### config.mk
export PLATFORM = ihp-sg13g2
export DESIGN_NAME = alu_op_sequencer
export DESIGN_NICKNAME = d
export VERILOG_FILES = /design/src/rtl/alu_op_sequencer.sv
export SDC_FILE = /design/constraint.sdc
export NUM_CORES = 1
export LEC_CHECK = 0
export BUFFER_PORTS_ARGS = -buffer_cell sg13g2_buf_2
export CORE_ASPECT_RATIO = 0.75
export CORE_MARGIN = 17
export CORE_UTILIZATION = 30
export DETAILED_ROUTE_END_ITERATION = 8
export GPL_TIMING_DRIVEN = 0
export PLACE_DENSITY = 0.58
export SLEW_MARGIN = 30
export SYNTH_ARGS = -nofsm -noshare
export SYNTH_HDL_FRONTEND = slang
export SYNTH_SLANG_ARGS = --single-unit
export TNS_END_PERCENT = 20
### constraint.sdc
create_clock -name clk -period 2.3 [get_ports clk]
set_input_delay 0.46 -clock clk [delete_from_list [all_inputs] [get_ports clk]]
set_output_delay 0.46 -clock clk [all_outputs]
set_load 0.01 [all_outputs]
### src/rtl/alu_op_sequencer.sv
// rtl/alu_op_sequencer.sv - multi-cycle control sequencer for the single-bus ALU datapath
// Every strobe is registered and is set at the edge that enters the state which owns it.
module alu_op_sequencer #(
  parameter int NREG       = 16,
  parameter int MULDIV_LAT = 2
) (
  input  logic            clk,
  input  logic            clr,
  input  logic            req_valid,
  output logic            req_ready,
  input  logic [4:0]      req_opcode,
  input  logic [3:0]      req_ra,
  input  logic [3:0]      req_rb,
  input  logic [3:0]      req_rd,
  output logic [NREG-1:0] r_out_sel,
  output logic [NREG-1:0] r_in_sel,
  output logic            y_in,
  output logic [4:0]      alu_opcode,
  output logic            zlo_out,
  output logic            zhi_out,
  output logic            lo_in,
  output logic            hi_in,
  output logic            busy,
  output logic            done,
  output logic            err
);

  typedef enum logic [2:0] {S_IDLE, S_LOAD_A, S_EXEC, S_WB_LO, S_WB_HI, S_ERR} state_t;

  localparam logic [3:0] LAT = 4'(MULDIV_LAT);

  state_t     state;
  logic [4:0] op_q;
  logic [3:0] rb_q;
  logic [3:0] rd_q;
  logic [3:0] cnt;

  function automatic logic [NREG-1:0] sel(input logic [3:0] idx);
    return NREG'(1) << idx;
  endfunction

  function automatic logic is_md(input logic [4:0] op);
    return (op == 5'd3) || (op == 5'd4);
  endfunction

  function automatic logic is_b_only(input logic [4:0] op);
    return (op == 5'd12) || (op == 5'd15);
  endfunction

  function automatic logic is_legal(input logic [4:0] op);
    return (op != 5'd0) && (op <= 5'd15);
  endfunction

  assign req_ready = (state == S_IDLE) && !clr;
  assign busy      = (state != S_IDLE);

  always_ff @(posedge clk) begin
    if (clr) begin
      state      <= S_IDLE;
      op_q       <= '0;
      rb_q       <= '0;
      rd_q       <= '0;
      cnt        <= '0;
      r_out_sel  <= '0;
      r_in_sel   <= '0;
      y_in       <= 1'b0;
      alu_opcode <= '0;
      zlo_out    <= 1'b0;
      zhi_out    <= 1'b0;
      lo_in      <= 1'b0;
      hi_in      <= 1'b0;
      done       <= 1'b0;
      err        <= 1'b0;
    end else begin
      r_out_sel <= '0;
      r_in_sel  <= '0;
      y_in      <= 1'b0;
      zlo_out   <= 1'b0;
      zhi_out   <= 1'b0;
      lo_in     <= 1'b0;
      hi_in     <= 1'b0;
      done      <= 1'b0;
      err       <= 1'b0;
      case (state)
        S_IDLE: begin
          if (req_valid) begin
            op_q <= req_opcode;
            rb_q <= req_rb;
            rd_q <= req_rd;
            if (!is_legal(req_opcode)) begin
              state <= S_ERR;
              err   <= 1'b1;
            end else if (is_b_only(req_opcode)) begin
              state      <= S_EXEC;
              r_out_sel  <= sel(req_rb);
              alu_opcode <= req_opcode;
              cnt        <= '0;
            end else begin
              state     <= S_LOAD_A;
              r_out_sel <= sel(req_ra);
              y_in      <= 1'b1;
            end
          end
        end
        S_LOAD_A: begin
          state      <= S_EXEC;
          r_out_sel  <= sel(rb_q);
          alu_opcode <= op_q;
          cnt        <= is_md(op_q) ? LAT : 4'd0;
        end
        S_EXEC: begin
          // mul/div hold B on the bus while the long combinational path settles
          if (cnt != 4'd0) begin
            cnt       <= cnt - 4'd1;
            r_out_sel <= sel(rb_q);
          end else begin
            state   <= S_WB_LO;
            zlo_out <= 1'b1;
            if (is_md(op_q)) begin
              lo_in <= 1'b1;
            end else begin
              r_in_sel <= sel(rd_q);
              done     <= 1'b1;
            end
          end
        end
        S_WB_LO: begin
          if (is_md(op_q)) begin
            state   <= S_WB_HI;
            zhi_out <= 1'b1;
            hi_in   <= 1'b1;
            done    <= 1'b1;
          end else begin
            state      <= S_IDLE;
            alu_opcode <= '0;
          end
        end
        S_WB_HI: begin
          state      <= S_IDLE;
          alu_opcode <= '0;
        end
        default: begin
          state      <= S_IDLE;
          alu_opcode <= '0;
        end
      endcase
    end
  end

  a_bus_excl: assert property (@(posedge clk) disable iff (clr)
    $onehot0({r_out_sel, zlo_out, zhi_out}));
  a_load_excl: assert property (@(posedge clk) disable iff (clr)
    $onehot0({r_in_sel, lo_in, hi_in}));

endmodule
### ihp-sg13g2_excerpts/config.mk
# Excerpt of ihp-sg13g2/config.mk
# A value set with ?= is a default, which the design's own settings replace.
export DONT_USE_CELLS += \
sg13g2_lgcp_1 \
sg13g2_sighold \
sg13g2_slgcp_1 \
sg13g2_dfrbp_2
export IO_PLACER_V ?= Metal2
export IO_PLACER_H ?= Metal3
export MIN_ROUTING_LAYER    ?= Metal2
export MAX_ROUTING_LAYER    ?= Metal5
### ihp-sg13g2_excerpts/tech.lef
# Excerpt of ihp-sg13g2/lef/sg13g2_tech.lef
LAYER Metal2
  TYPE ROUTING ;
  DIRECTION VERTICAL ;
  PITCH 0.48 ;
  WIDTH 0.20 ;
END Metal2
LAYER Metal3
  TYPE ROUTING ;
  DIRECTION HORIZONTAL ;
  PITCH 0.42 ;
  WIDTH 0.20 ;
END Metal3
LAYER Metal4
  TYPE ROUTING ;
  DIRECTION VERTICAL ;
  PITCH 0.48 ;
  WIDTH 0.20 ;
END Metal4
LAYER Metal5
  TYPE ROUTING ;
  DIRECTION HORIZONTAL ;
  PITCH 0.42 ;
  WIDTH 0.20 ;
END Metal5
# Excerpt of ihp-sg13g2/lef/sg13g2_stdcell.lef
SITE CoreSite
  CLASS CORE ;
  SIZE 0.48 BY 3.78 ;
END CoreSite
### ihp-sg13g2_excerpts/setRC.tcl
# Excerpt of ihp-sg13g2/setRC.tcl
# kohm/um and pF/um, for estimates until the routed wires are extracted.
set_layer_rc -layer Metal2 -resistance 2.53519E-03 -capacitance 1.69121E-04
set_layer_rc -layer Metal3 -resistance 1.54329E-03 -capacitance 1.82832E-04
set_layer_rc -layer Metal4 -resistance 6.31424E-04 -capacitance 1.66454E-04
set_layer_rc -layer Metal5 -resistance 6.84051E-04 -capacitance 8.57431E-05
set_wire_rc -signal -resistance 2.07259E-03 -capacitance 1.73072E-04
set_wire_rc -clock -resistance 2.48603E-03 -capacitance 1.44812E-04
### ihp-sg13g2_excerpts/cells.lib
/* Excerpt of the cell library that the flow read, with its values unchanged. It holds, for a
   selection of cell families, the type with the most instances after synthesis of the first run.
   Some cells of the worst setup path after layout of the first run are included. Delay tables are
   given for some arcs of that path, cut to the rows and columns near its slews and loads.
   Everything else is left out. */
/* ihp-sg13g2/lib/sg13g2_stdcell_typ_1p20V_25C.lib */
library (sg13g2_stdcell_typ_1p20V_25C) {
  delay_model : table_lookup;
  capacitive_load_unit (1,pf);
  leakage_power_unit : "1pW";
  time_unit : "1ns";
  voltage_unit : "1V";
  nom_temperature : 25;
  nom_voltage : 1.2;
  operating_conditions (sg13g2_stdcell_typ_1p20V_25C) {
    process : 1;
    temperature : 25;
    voltage : 1.2;
  }
  lu_table_template (TIMING_DELAY_7x7ds1) {
    variable_1 : input_net_transition;
    variable_2 : total_output_net_capacitance;
  }
  cell (sg13g2_a21oi_2) {
    area : 14.5152;
    pin (Y) {
      direction : "output";
      function : "!((A1*A2)+B1)";
      timing () {
        related_pin : "A2";
        timing_sense : negative_unate;
        timing_type : combinational;
        cell_rise (TIMING_DELAY_7x7ds1) {
          index_1 ("0.0186, 0.0966");
          index_2 ("0.001, 0.0468");
          values ( \
            "0.0509954, 0.185723", \
            "0.0785486, 0.218856" \
          );
        }
      }
    }
    pin (A1) {
      direction : "input";
      capacitance : 0.00581304;
      rise_capacitance : 0.00575811;
      fall_capacitance : 0.00586796;
    }
    pin (A2) {
      direction : "input";
      capacitance : 0.00608028;
      rise_capacitance : 0.00617136;
      fall_capacitance : 0.0059892;
    }
    pin (B1) {
      direction : "input";
      capacitance : 0.00564011;
      rise_capacitance : 0.00578165;
      fall_capacitance : 0.00549856;
    }
  }
  cell (sg13g2_buf_8) {
    area : 23.5872;
    pin (X) {
      direction : "output";
      function : "A";
      timing () {
        related_pin : "A";
        timing_sense : positive_unate;
        timing_type : combinational;
        cell_rise (TIMING_DELAY_7x7ds1) {
          index_1 ("0.0966, 0.174");
          index_2 ("0.001, 0.1872");
          values ( \
            "0.0936785, 0.167695", \
            "0.118276, 0.194256" \
          );
        }
      }
    }
    pin (A) {
      direction : "input";
      capacitance : 0.00856578;
      rise_capacitance : 0.00870885;
      fall_capacitance : 0.00842272;
    }
  }
  cell (sg13g2_dfrbpq_1) {
    area : 48.9888;
    cell_leakage_power : 510.516;
    pin (Q) {
      direction : "output";
      function : "IQ";
    }
    pin (CLK) {
      direction : "input";
      capacitance : 0.00276968;
      rise_capacitance : 0.00296935;
      fall_capacitance : 0.00253673;
    }
    pin (D) {
      direction : "input";
      capacitance : 0.00141962;
      rise_capacitance : 0.00140953;
      fall_capacitance : 0.00142972;
    }
    pin (RESET_B) {
      direction : "input";
      capacitance : 0.00508666;
      rise_capacitance : 0.00509659;
      fall_capacitance : 0.00507838;
    }
    ff (IQ,IQN) {
      clear : "RESET_B'";
      clocked_on : "CLK";
      next_state : "D";
    }
  }
  cell (sg13g2_nand2_1) {
    area : 7.2576;
    cell_leakage_power : 81.2456;
    pin (Y) {
      direction : "output";
      function : "!(A*B)";
      timing () {
        related_pin : "B";
        timing_sense : negative_unate;
        timing_type : combinational;
        cell_fall (TIMING_DELAY_7x7ds1) {
          index_1 ("0.174, 0.3294, 0.6408");
          index_2 ("0.001, 0.0234");
          values ( \
            "0.0739712, 0.196359", \
            "0.0923331, 0.247586", \
            "0.116725, 0.327295" \
          );
        }
      }
    }
    pin (A) {
      direction : "input";
      capacitance : 0.00288593;
      rise_capacitance : 0.00292764;
      fall_capacitance : 0.00284422;
    }
    pin (B) {
      direction : "input";
      capacitance : 0.00297812;
      rise_capacitance : 0.00309603;
      fall_capacitance : 0.0028602;
    }
  }
  cell (sg13g2_o21ai_1) {
    area : 9.072;
    cell_leakage_power : 126.64;
    pin (Y) {
      direction : "output";
      function : "!((A1+A2)*B1)";
      timing () {
        related_pin : "A1";
        timing_sense : negative_unate;
        timing_type : combinational;
        cell_fall (TIMING_DELAY_7x7ds1) {
          index_1 ("0.0966, 0.174");
          index_2 ("0.001, 0.0234");
          values ( \
            "0.0732122, 0.176555", \
            "0.089886, 0.206298" \
          );
        }
      }
    }
    pin (A1) {
      direction : "input";
      capacitance : 0.00337155;
      rise_capacitance : 0.00346418;
      fall_capacitance : 0.00327892;
    }
    pin (A2) {
      direction : "input";
      capacitance : 0.0033406;
      rise_capacitance : 0.00352754;
      fall_capacitance : 0.00315366;
    }
    pin (B1) {
      direction : "input";
      capacitance : 0.00320963;
      rise_capacitance : 0.00329962;
      fall_capacitance : 0.00311964;
    }
  }
}
# [Word-level counts from Yosys, hierarchy flattened]
# Index checks and enable logic that the tools add are counted.
[word_totals] output_inout_bits=46 memories=0 ramBits=0 word_cells=87 mem_bits_ro=0 inputBits=20 register_bits=63 latch_bits=0
[op_classes] n_eq_ne=13 order_cmp=1 add_sub_neg=1 reduce_logical=20 n_mux=29 n_mul=0 bitwise=5 div_mod_pow=0 shifts=4
[ops] cell="16-bit two-way mux" count=4
[ops] cell="1-bit by 4-bit left shift with 16-bit output, first input constant" count=4
[ops] cell="16-bit one-hot mux with 3 select lines" count=1
[ops] cell="5-bit two-way mux" count=4
[ops] cell="5-bit one-hot mux with 4 select lines" count=1
[ops] cell="4-bit two-way mux" count=4
[ops] cell="3-bit two-way mux" count=4
[ops] cell="3-bit one-hot mux with 4 select lines" count=1
[ops] cell="4-bit one-hot mux with 3 select lines" count=1
[ops] cell="5-bit by 4-bit equality test with 1-bit output, second input constant" count=2
[ops] cell="5-bit AND reduction" count=2
[ops] cell="2-bit inequality test, second input constant" count=4
[ops] cell="4-bit OR reduction" count=2
[ops] cell="3-bit by 2-bit equality test with 1-bit output, second input constant" count=2
[ops] cell="1-bit two-way mux" count=6
[ops] cell="3-bit nonzero test" count=2
[ops] cell="3-bit OR reduction" count=2
[ops] cell="5-bit by 2-bit equality test with 1-bit output, second input constant" count=1
[ops] cell="5-bit by 3-bit equality test with 1-bit output, second input constant" count=1
[ops] cell="5-bit by 4-bit less-or-equal comparator with 1-bit output, second input constant" count=1
[ops] cell="1-bit NOT" count=5
[ops] cell="5-bit nonzero test" count=1
[ops] cell="2-bit two-way mux" count=2
[ops] cell="2-bit by 1-bit inequality test with 1-bit output, second input constant" count=2
[ops] cell="10 further kinds" count=14

# [Logic depth before layout (Yosys ltp)]
# Gate-level depths: netlist of the first run.
[logic_depth] depth_word=6 mapped_depth=7 depth_no_buf=5

# [Worst setup path after synthesis of the first run]
# No wires, ideal clock.
[synth_timing] kind="input to register" startpoint="input port req_opcode[0]" endpoint="register cnt[1]" setup_slack_ns=0.984 stages=5 arrival_time_ns=1.190 setup_time_ns=0.125 path_buffers=0 path_cell_list="xor2_1 or4_1 a21o_2 a221oi_1 nor3_2"
[synth_via] elab_chain_len=4
[synth_rtl] item="from (decl)" line_no="11" source="input logic [4:0] req_opcode,"
[synth_rtl] item="5-bit by 4-bit less-or-equal comparator with 1-bit output (tied with other cells)" line_no="51" source="return (op != 5'd0) && (op <= 5'd15);"
[synth_rtl] item="1-bit logical AND or 1-bit logical OR (tied branches)" line_no="51, 47"
[synth_rtl] item="2-bit by 1-bit inequality test with 1-bit output (no line)"
[synth_rtl] item="5-bit AND reduction (no line) *"
[synth_rtl] item="to (signal assigned)" line_no="109" source="cnt <= is_md(op_q) ? LAT : 4'd0;"
[synth_rtl] item="to (signal assigned)" line_no="114" source="cnt <= cnt - 4'd1;"
[synth_rtl] item="to (decl)" line_no="36" source="logic [3:0] cnt;"
# Every way passes the cells marked *; elsewhere a longest branch is shown, timed or not.
# A chain may end at the register's enable or synchronous reset.

# [Final worst setup path of the first run]
[layout_timing] startpoint="input port req_opcode[1]" endpoint="register r_out_sel[9]"
[layout_via] elab_chain_len=6
[layout_rtl] item="parallel branches: the longest is 3 deep, another holds 5-bit by 4-bit less-or-equal comparator with 1-bit output"
[layout_rtl] item="16-bit two-way mux *" line_no="90" source="if (!is_legal(req_opcode)) begin"
[layout_rtl] item="16-bit two-way mux *" line_no="86" source="if (req_valid) begin"
[layout_rtl] item="16-bit one-hot mux with 3 select lines *" line_no="84" source="case (state)"
[layout_rtl] item="to (signal assigned)" line_no="95" source="r_out_sel <= sel(req_rb);"
[layout_rtl] item="to (signal assigned)" line_no="100" source="r_out_sel <= sel(req_ra);"
[layout_rtl] item="to (signal assigned)" line_no="107" source="r_out_sel <= sel(rb_q);"
[layout_rtl] item="to (decl)" line_no="15" source="output logic [NREG-1:0] r_out_sel,"
# Every way passes the cells marked *.

# [Use of the excerpt's cells after synthesis of the first run]
[synth_cell_usage] cell_type="dfrbpq_1" count=63 area_um2=3086.3
[synth_cell_usage] cell_type="nand2_1" count=52 area_um2=377.4
[synth_cell_usage] cell_type="o21ai_1" count=31 area_um2=281.2
[synth_cell_usage] cell_type="a21oi_2" count=10 area_um2=145.2
[synth_cell_usage] cell_type="buf_8" count=1 area_um2=23.6
[synth_cell_usage] cell_type="other types (28)" count=159 area_um2=1509.5
[synth_cell_usage] cell_type="total" count=316 area_um2=5423.1

# [Slew, load and delay along the final worst setup path of the first run]
# Extracted parasitics: loads include the wires, and delays are computed at the effective capacitance, not at the whole load.
[layout_path_start] kind="input to register" input_arrival_ns=0.4600
[layout_arcs] cell_type="buf_2" pins="A to X" edge_in_out="rise to rise" wire_delay_in_ns=0.0000 in_slew_ns=0.0001 fanout=4 load_pF=0.0283 cell_delay_ns=0.0883
[layout_arcs] cell_type="xor2_1" pins="B to X" edge_in_out="rise to rise" wire_delay_in_ns=0.0007 in_slew_ns=0.0664 fanout=3 load_pF=0.0172 cell_delay_ns=0.1877
[layout_arcs] cell_type="buf_1" pins="A to X" edge_in_out="rise to rise" wire_delay_in_ns=0.0002 in_slew_ns=0.1646 fanout=8 load_pF=0.0405 cell_delay_ns=0.2158
[layout_arcs] cell_type="buf_8" pins="A to X" edge_in_out="rise to rise" wire_delay_in_ns=0.0005 in_slew_ns=0.1707 fanout=3 load_pF=0.0175 cell_delay_ns=0.1239
[layout_arcs] cell_type="buf_1" pins="A to X" edge_in_out="rise to rise" wire_delay_in_ns=0.0002 in_slew_ns=0.0294 fanout=8 load_pF=0.0412 cell_delay_ns=0.1695
[layout_arcs] cell_type="o21ai_1" pins="A1 to Y" edge_in_out="rise to fall" wire_delay_in_ns=0.0003 in_slew_ns=0.1729 fanout=1 load_pF=0.0074 cell_delay_ns=0.1230
[layout_arcs] cell_type="a21oi_2" pins="A2 to Y" edge_in_out="fall to rise" wire_delay_in_ns=0.0000 in_slew_ns=0.0764 fanout=4 load_pF=0.0262 cell_delay_ns=0.1475
[layout_arcs] cell_type="nand2_1" pins="B to Y" edge_in_out="rise to fall" wire_delay_in_ns=0.0008 in_slew_ns=0.1786 fanout=1 load_pF=0.0048 cell_delay_ns=0.0955
[layout_arcs] cell_type="o21ai_1" pins="B1 to Y" edge_in_out="fall to rise" wire_delay_in_ns=0.0001 in_slew_ns=0.0583 fanout=1 load_pF=0.0057 cell_delay_ns=0.0566
[layout_path_end] arrival_time_ns=1.6706 t_required_ns=2.4474 setup_slack_ns=0.7768

==> results.py, run 1 <==
metrics = {
    "die": {
        "io_pins": 66,
        "fp.coreArea_mm2": 0.0175,
        "dieArea_mm2": 0.0285,
        "die_h_um": 150,
        "taps": 0,
        "rows": 30,
        "die-width_um": 189,
        "start_util_pct": 30.9,
    },
    "critical_path": {
        "critPathRequiredTime_ns": 2.45,
        "path_cells": "buf_2 > xor2_1 > buf_1 > buf_8 > buf_1 > o21ai_1 > a21oi_2 > nand2_1 > o21ai_1",
        "arrival_ns": 1.67,
        "start_kind": "primary input",
        "worst_path_max_delay_cell": "buf_1",
        "critPathCaptureType": "flip-flop",
        "cp_max_fo": 8,
        "critPathKind": "in2reg",
        "slowest_delay_ns": 0.22,
    },
    "sta": {
        "min_period_over_period_pct": 66.2,
        "drv_slew": 0,
        "worstMarginPinSlew_ns": 0.346,
        "setup_tns_ns": 0,
        "finalSetupViolCount": 0,
        "hold_ws_ns": 0.300,
        "drv_fanout": 1,
        "fin_skew_ns": 0.00567,
        "maxSlewHeadroom_pct": 86.2,
        "hold_violations": 0,
        "rsz0062_at_grt": "false",
        "finalCriticalPeriod_ns": 1.52,
        "fmax_mhz": 656,
    },
    "drt": {
        "drt_pre_antenna_iters": 4,
        "wl_mm": 11.5,
        "vias_per_cell": 5.35,
        "wire_per_inst_um": 24.3,
        "num_vias": 2527,
        "drtIter0Drc": 148,
        "route.detailed.drc": 0,
        "postRouteAntennaNets": 0,
    },
    "placed_design": {
        "gp_congestion": 0.510,
        "port_buffers": 65,
        "dp_hpwl_mm": 9.28,
    },
    "global_routing": {
        "grt_max_degree": 17,
        "grt_first_pass_wirelength_mm": 17.7,
        "grt_pass1_vias": 2696,
        "gr-total-overflow": 0,
        "antenna_found_initial": 0,
        "grtUsageTotal_pct": 5.60,
    },
    "cts": {
        "cts.sinks": 63,
        "ctsResizeCount": 0,
        "postCtsHoldBufs": 0,
        "cts_max_path_buffers": 2,
        "cts_tree": "built",
        "numCtsBuffers": 17,
        "post-cts-setup-buffers": 0,
        "htreeDepth": 4,
        "clk_transition_reported_paths_ns": 0.03,
        "clk_latency_ns": 0.29,
        "root_buffer": "buf_8",
    },
    "synth": {
        "ys_types": 33,
        "yosysSeqAreaShare_pct": 56.9,
        "netlist_area_mm2": 0.00542,
        "netlist_instances": 316,
        "ys_seq_elements": 63,
        "ys_warn_count": 1,
        "ys.flop_type": "dfrbpq_1",
        "avgSynthCellArea_um2": 17.2,
    },
    "cells_and_area": {
        "multiInputGateArea_mm2": 0.00214,
        "area.sequential_mm2": 0.00309,
        "layout-drive-gt1-share_pct": 22.2,
        "finalNetCount": 493,
        "diodes": 0,
        "area_growth_pct": 34.6,
        "fillers": 1088,
    },
    "min_path": {
        "hold_path.class": "reg2reg",
    },
    "pwr": {
        "p_leak_uw": 0.679,
        "ir_drop_uv": 5340,
        "powerDensity_mw_per_mm2": 443,
    },
    "status": {
        "violations": "fanout limit",
        "status": "finished, violations left",
    },
    "run": {
        "cap_violations": 0,
    },
}
routing by layer:
metal | wire [um] | GRT usage (%)
Metal5 | 0 | 0
Metal3 | 5810 | 10.2
Metal4 | 181 | 0
Metal2 | 5480 | 12.4
worst paths after layout:
kind                 start      endpoint  slack (ns)  depth (start not counted)
min                 cnt[3]        cnt[3]        0.30                          2
max reg2reg       state[2]  r_in_sel[10]        0.91                          6
min reg2reg         cnt[3]        cnt[3]        0.30                          2
max          req_opcode[1]  r_out_sel[9]        0.78                          9
sequential cells by signal, summed over array words and instances (netlist names), 3 cells and up:
name,count
cnt,4
rb_q,4
op_q,5
rd_q,4
r_in_sel,16
state,3
alu_opcode,5
r_out_sel,16
placed cells by master, fill, tap and decap left out, drive strengths merged, types with 6 or more instances in the layout:
master / count
a21oi: 29
and2: 10
buf: 104
dfrbpq: 63
inv: 18
nand2: 52
nand2b: 6
nor2: 30
nor2b: 13
nor3: 13
o21ai: 31
or4: 13
tiehi: 63
power by group:
group          switching, uW  internal [uW]
Sequential              23.4           1540
Clock                    391           1040
Combinational            150           88.4
Total                    564           2670
cells in the mapped netlist (3+ instances only):
cell | instances | area (um2)
buf_2 | 3 | 27.2
nor4_1 | 3 | 32.7
a21oi_2 | 10 | 145
nor2_1 | 30 | 218
or2_1 | 4 | 36.3
a22oi_1 | 3 | 32.5
o21ai_1 | 31 | 281
nand2_1 | 52 | 377
dfrbpq_1 | 63 | 3090
and2_1 | 10 | 90.7
nand3b_1 | 3 | 38.1
nand2b_1 | 6 | 54.4
nor3_1 | 8 | 72.6
nor2b_1 | 12 | 109
nand4_1 | 4 | 43.5
inv_1 | 17 | 92.5
or4_1 | 13 | 189
nor3_2 | 5 | 81.6
a21oi_1 | 19 | 172
buf_1 | 7 | 50.8
through the flow:
stage	area [um2]	std cells	util (%)	total power [uW]	worst slack, ns
floorplan	5870	378	-	1720	0.984
global placement	6460	443	36.9	1800	0.698
detailed placement	6540	454	37.3	1810	0.473
CTS	7300	472	41.6	3250	0.778
global route	7300	472	41.6	3330	0.651
finish	7300	472	41.6	3230	0.777
worst max-delay path, delay by kind of cell:
kind | cells | cell delay [ns]
simple gates | 1 | 0.10
xor+xnor | 1 | 0.19
buf+inv | 4 | 0.60
compound gates | 3 | 0.33
final cells by class:
| cell class | count | area share [%] |
|---|---|---|
| Buffer | 11 | 1.39 |
| Clock buffer | 17 | 10.3 |
| Clock inverter | 1 | 0.0746 |
| Inverter | 17 | 1.27 |
| Multi-Input combinational cell | 224 | 29.3 |
| Sequential cell | 63 | 42.3 |
| Tie cell | 63 | 6.27 |
| Timing Repair Buffer | 76 | 9.17 |
logic make-up after synthesis:
group           synth area share, %
compound gates                 12.4
xor+xnor                      0.535
buf+inv                        3.58
flops                          56.9
mux                           0.335
other cells                   0.134
simple gates                   26.1
No activity file was read; power rests on OpenSTA's default activity.
==> run 2: changes to the inputs <==
--- a/config.mk
+++ b/config.mk
@@ -11,7 +11,7 @@
 export CORE_UTILIZATION = 30
 export DETAILED_ROUTE_END_ITERATION = 8
 export GPL_TIMING_DRIVEN = 0
-export PLACE_DENSITY = 0.58
+export PLACE_DENSITY = 0.6
 export SLEW_MARGIN = 30
 export SYNTH_ARGS = -nofsm -noshare
 export SYNTH_HDL_FRONTEND = slang
==> constraint.sdc (replaced) <==
create_clock -name clk -period 1.3 [get_ports clk]
set_input_delay 0.26 -clock clk [delete_from_list [all_inputs] [get_ports clk]]
set_output_delay 0.26 -clock clk [all_outputs]
set_load 0.01 [all_outputs]
==> results.py, run 2 (synthesis gave the netlist of run 1 again) <==
metrics = {
    "status": {
        "status": "finished, violations left",
        "violations": "fanout limit",
    },
    "drt": {
        "postRouteAntennaNets": 0,
        "route.detailed.drc": 0,
        "wl_mm": 11.4,
        "num_vias": 2554,
        "drtIter0Drc": 150,
        "wire_per_inst_um": 23.9,
        "vias_per_cell": 5.35,
        "drt_pre_antenna_iters": 4,
    },
    "placed_design": {
        "gp_congestion": 0.489,
        "dpl_cell_area_mm2": 0.00654,
        "dp_hpwl_mm": 9.21,
        "port_buffers": 65,
    },
    "sta": {
        "finalSetupViolCount": 0,
        "maxSlewHeadroom_pct": 86.2,
        "rsz0062_at_grt": "true",
        "finalCriticalPeriod_ns": 1.23,
        "setup_tns_ns": 0,
        "hold_violations": 0,
        "drv_slew": 0,
        "worstMarginPinSlew_ns": 0.346,
        "hold_ws_ns": 0.147,
        "fin_skew_ns": 0.00597,
        "min_period_over_period_pct": 94.3,
        "fmax_mhz": 815,
        "drv_fanout": 1,
    },
    "cts": {
        "cts_tree": "built",
        "cts.sinks": 63,
        "postCtsHoldBufs": 0,
        "clk_transition_reported_paths_ns": 0.03,
        "clk_latency_ns": 0.29,
        "cts_max_path_buffers": 2,
        "numCtsBuffers": 17,
        "root_buffer": "buf_8",
        "htreeDepth": 4,
    },
    "cells_and_area": {
        "final_area_mm2": 0.00738,
        "area_growth_pct": 36.2,
        "final_cell_mix": "buf_2 (73), tiehi (63), dfrbpq_1 (61)",
        "fillers": 1087,
        "post-route-util_pct": 42.1,
        "final_common_cell": "buf_2",
        "diodes": 0,
        "layout-drive-gt1-share_pct": 25.2,
        "top_regs": "r_in_sel (16), r_out_sel (16)",
        "finalNetCount": 498,
    },
    "critical_path": {
        "arrival_ns": 1.40,
        "critPathRequiredTime_ns": 1.47,
        "critPathKind": "reg2reg",
        "cp_max_fo": 8,
        "critPathCaptureType": "flip-flop",
        "start_kind": "flip-flop",
    },
    "global_routing": {
        "grt_pass1_vias": 2728,
        "grtUsageTotal_pct": 5.70,
        "gr-total-overflow": 0,
        "grt_max_degree": 17,
        "grt_first_pass_wirelength_mm": 17.7,
        "antenna_found_initial": 0,
    },
    "pwr": {
        "fin_total_pwr_uw": 5720,
        "ir_drop_uv": 12800,
        "p_leak_uw": 0.677,
        "powerDensity_mw_per_mm2": 774,
    },
    "die": {
        "io_pins": 66,
        "taps": 0,
        "fp.coreArea_mm2": 0.0175,
        "dieArea_mm2": 0.0285,
        "die_h_um": 150,
        "start_util_pct": 30.9,
        "die-width_um": 189,
        "rows": 30,
    },
    "min_path": {
        "hold_path.class": "in2reg",
    },
    "run": {
        "cap_violations": 0,
    },
}
## run 2: cell count changes in the layout (fill, tap and decap cells not counted), sizes merged
cell / previous run / this run
buf: 104 / 109
## run 2: power by group
group | internal, uW | total [uW] | switching [uW]
Sequential | 2730 | 2770 | 41.3
Clock | 1840 | 2520 | 683
Combinational | 164 | 428 | 265
## run 2: final cells by class
cell class / instances / area (um2) / share of cell area, %
buffer: 11 / 102 / 1.38
inverter: 17 / 92.5 / 1.25
sequential: 63 / 3090 / 41.8
tie: 63 / 457 / 6.19
clock inverter: 1 / 5.44 / 0.0737
multi-input combinational: 224 / 2150 / 29.1
timing repair buffer: 81 / 737 / 9.98
clock buffer: 17 / 749 / 10.1
## run 2: critical path, cell delays in order (launching register included)
cell and delay [ns]:
dfrbpq_1 0.22, buf_1 0.11, buf_2 0.12, or4_1 0.30, a21o_2 0.17, a221oi_1 0.12, nor3_2 0.07
## run 2: timing repair
action | CTS | global route
setup buffers | 3 | 2
cloned | 0 | 0
endpoints found under the setup margin | 20 | 47
pin swaps | 3 | 6
gates resized for setup | 2 | 11
## run 2: worst paths after layout
| check | to | slack (ns) | depth (start not counted) | startpoint |
|---|---|---|---|---|
| worst max-delay path | cnt[1] | 0.07 | 6 | state[1] |
| worst min-delay path | rd_q[2] | 0.15 | 3 | req_rd[2] |
| worst max register to register | cnt[1] | 0.07 | 6 | state[1] |
| worst min register to register | alu_opcode[1] | 0.30 | 2 | alu_opcode[1] |
## run 2: per-stage QoR
| step | cells | setup slack, ns |
|---|---|---|
| 3_5_place_dp | 454 | -0.290 |
| 3_3_place_gp | 443 | -0.0929 |
| 2_1_floorplan | 378 | 0.184 |
| 6_report | 477 | 0.0735 |
| 4_1_cts | 475 | 0.0109 |
| 5_1_grt | 477 | -0.0312 |
## run 2: per-layer routing
layer	GRT usage, %	wire, um	up-vias
Metal4	0.0817	310	0
Metal1	-	-	1385
Metal2	13.4	5590	1118
Metal5	0	0	-
Metal3	9.76	5520	51
==> run 3: changes to the inputs <==
--- a/config.mk
+++ b/config.mk
@@ -12,6 +12,7 @@
 export DETAILED_ROUTE_END_ITERATION = 8
 export GPL_TIMING_DRIVEN = 0
 export PLACE_DENSITY = 0.6
+export RECOVER_POWER = 25
 export SLEW_MARGIN = 30
 export SYNTH_ARGS = -nofsm -noshare
 export SYNTH_HDL_FRONTEND = slang
==> results.py, run 3 (synthesis gave the netlist of run 1 again) <==
metrics = {
    "status": {
        "status": "finished, violations left",
        "violations": "fanout limit",
    },
    "global_routing": {
        "grt_max_degree": 17,
        "antenna_found_initial": 0,
        "gr-total-overflow": 0,
        "grt_pass1_vias": 2728,
        "grt_first_pass_wirelength_mm": 17.7,
        "grtUsageTotal_pct": 5.70,
    },
    "pwr": {
        "ir_drop_uv": 12800,
        "p_leak_uw": 0.676,
        "p_comb_share_pct": 7.5,
        "powerDensity_mw_per_mm2": 779,
        "power_frac_seq_pct": 48.4,
        "internal-power_uw": 4730,
        "fin_total_pwr_uw": 5720,
        "clock_power_share_pct": 44.1,
        "swShare_pct": 17.3,
        "switchingPower_uw": 991,
    },
    "placed_design": {
        "placedCellCount": 454,
        "port_buffers": 65,
        "post-place-ws_ns": -0.290,
        "dp_hpwl_mm": 9.21,
        "gp_congestion": 0.489,
    },
    "die": {
        "die-width_um": 189,
        "dieArea_mm2": 0.0285,
        "start_util_pct": 30.9,
        "die_h_um": 150,
        "fp.coreArea_mm2": 0.0175,
        "io_pins": 66,
        "taps": 0,
        "rows": 30,
    },
    "sta": {
        "finalSetupViolCount": 0,
        "finalCriticalPeriod_ns": 1.23,
        "min_period_over_period_pct": 94.7,
        "rsz0062_at_grt": "true",
        "drv_slew": 0,
        "hold_violations": 0,
        "worstMarginPinSlew_ns": 0.346,
        "maxSlewHeadroom_pct": 86.2,
        "fin_ws_ns": 0.0683,
        "fin_skew_ns": 0.00478,
        "fmax_mhz": 812,
        "drv_fanout": 1,
    },
    "drt": {
        "metal3_wirelength_mm": 5.51,
        "wire_per_inst_um": 23.9,
        "wl_metal2_mm": 5.62,
        "postRouteAntennaNets": 0,
        "wl_mm": 11.4,
        "drt_pre_antenna_iters": 4,
        "dr_wl_metal4_um": 289,
        "route.detailed.drc": 0,
        "num_vias": 2556,
        "drtIter0Drc": 126,
        "vias_per_cell": 5.36,
    },
    "cts": {
        "cts.sinks": 63,
        "numCtsBuffers": 17,
        "htreeDepth": 4,
        "postCtsHoldBufs": 0,
        "clk_latency_ns": 0.29,
        "cts_tree": "built",
        "clk_transition_reported_paths_ns": 0.03,
        "cts_max_path_buffers": 2,
        "root_buffer": "buf_8",
    },
    "cells_and_area": {
        "fillers": 1097,
        "multiInputGateArea_mm2": 0.00215,
        "final_cell_mix": "tiehi (63), dfrbpq_1 (61), nand2_1 (50)",
        "final_common_cell": "tiehi",
        "finalNetCount": 498,
        "final_cells": 477,
        "area.sequential_mm2": 0.00309,
        "top_regs": "r_in_sel (16), r_out_sel (16)",
        "layout-drive-gt1-share_pct": 19.9,
        "diodes": 0,
        "area_growth_pct": 35.3,
    },
    "critical_path": {
        "arrival_ns": 1.40,
        "start_kind": "flip-flop",
        "critPathRequiredTime_ns": 1.47,
        "critPathKind": "reg2reg",
        "cp_max_fo": 8,
        "critPathCaptureType": "flip-flop",
    },
    "min_path": {
        "hold_path.class": "in2reg",
    },
    "run": {
        "cap_violations": 0,
    },
}
==> run 3: layer usage <==
metal   track usage, %  vias to the layer above  share of wire, %
Metal1               -                     1387                 -
Metal2            13.4                     1118                49
Metal3            9.76                       51                48
Metal4          0.0817                        0               2.5
Metal5               0                        -                 0
==> run 3: worst paths after layout <==
check                           slack [ns]     startpoint  cells after the start            end
worst max-delay path                  0.07       state[1]                      6         cnt[1]
worst min-delay path                  0.15      req_rd[2]                      3        rd_q[2]
worst max register to register        0.07       state[1]                      6         cnt[1]
worst min register to register        0.30  alu_opcode[1]                      2  alu_opcode[1]
==> run 3: per-stage QoR <==
stage | hold WS [ns] | utilization [%] | setup TNS [ns] | instance area [um2]
5_1_grt | 0.133 | 41.9 | -0.0873 | 7340
6_report | 0.146 | 41.9 | 0 | 7340
2_1_floorplan | 0.273 | - | 0 | 5870
4_1_cts | 0.136 | 41.9 | 0 | 7340
3_3_place_gp | 0.295 | 36.9 | -1.91 | 6460
3_5_place_dp | 0.298 | 37.3 | -8.07 | 6540
==> run 3: cell type report <==
class / count / share of cell area [%]
Multi-Input combinational cell: 224 / 29.3
Clock inverter: 1 / 0.0742
Clock buffer: 17 / 10.2
Sequential cell: 63 / 42.1
Tie cell: 63 / 6.23
Buffer: 11 / 1.38
Inverter: 17 / 1.26
Timing Repair Buffer: 81 / 9.42
==> run 3: power groups by stage <==
| stage | logic [uW] | registers, uW | clock network (uW) |
|---|---|---|---|
| 2_1_floorplan | 266 | 2780 | 0 |
| 3_3_place_gp | 392 | 2790 | 0 |
| 3_5_place_dp | 416 | 2790 | 0 |
| 4_1_cts | 421 | 2770 | 2560 |
| 5_1_grt | 479 | 2770 | 2650 |
| 6_report | 428 | 2770 | 2520 |
==> run 3: critical path, stage by stage, from the launching register on <==
cell      delay, ns
dfrbpq_1       0.22
buf_1          0.11
buf_2          0.13
or4_1          0.29
a21o_2         0.17
a221oi_1       0.12
nor3_2         0.07
==> run 3: repair_timing <==
action / CTS / global route
resized for setup: 2 / 11
setup buffers: 3 / 2
endpoints found under the setup margin: 20 / 47
pin swaps: 3 / 6
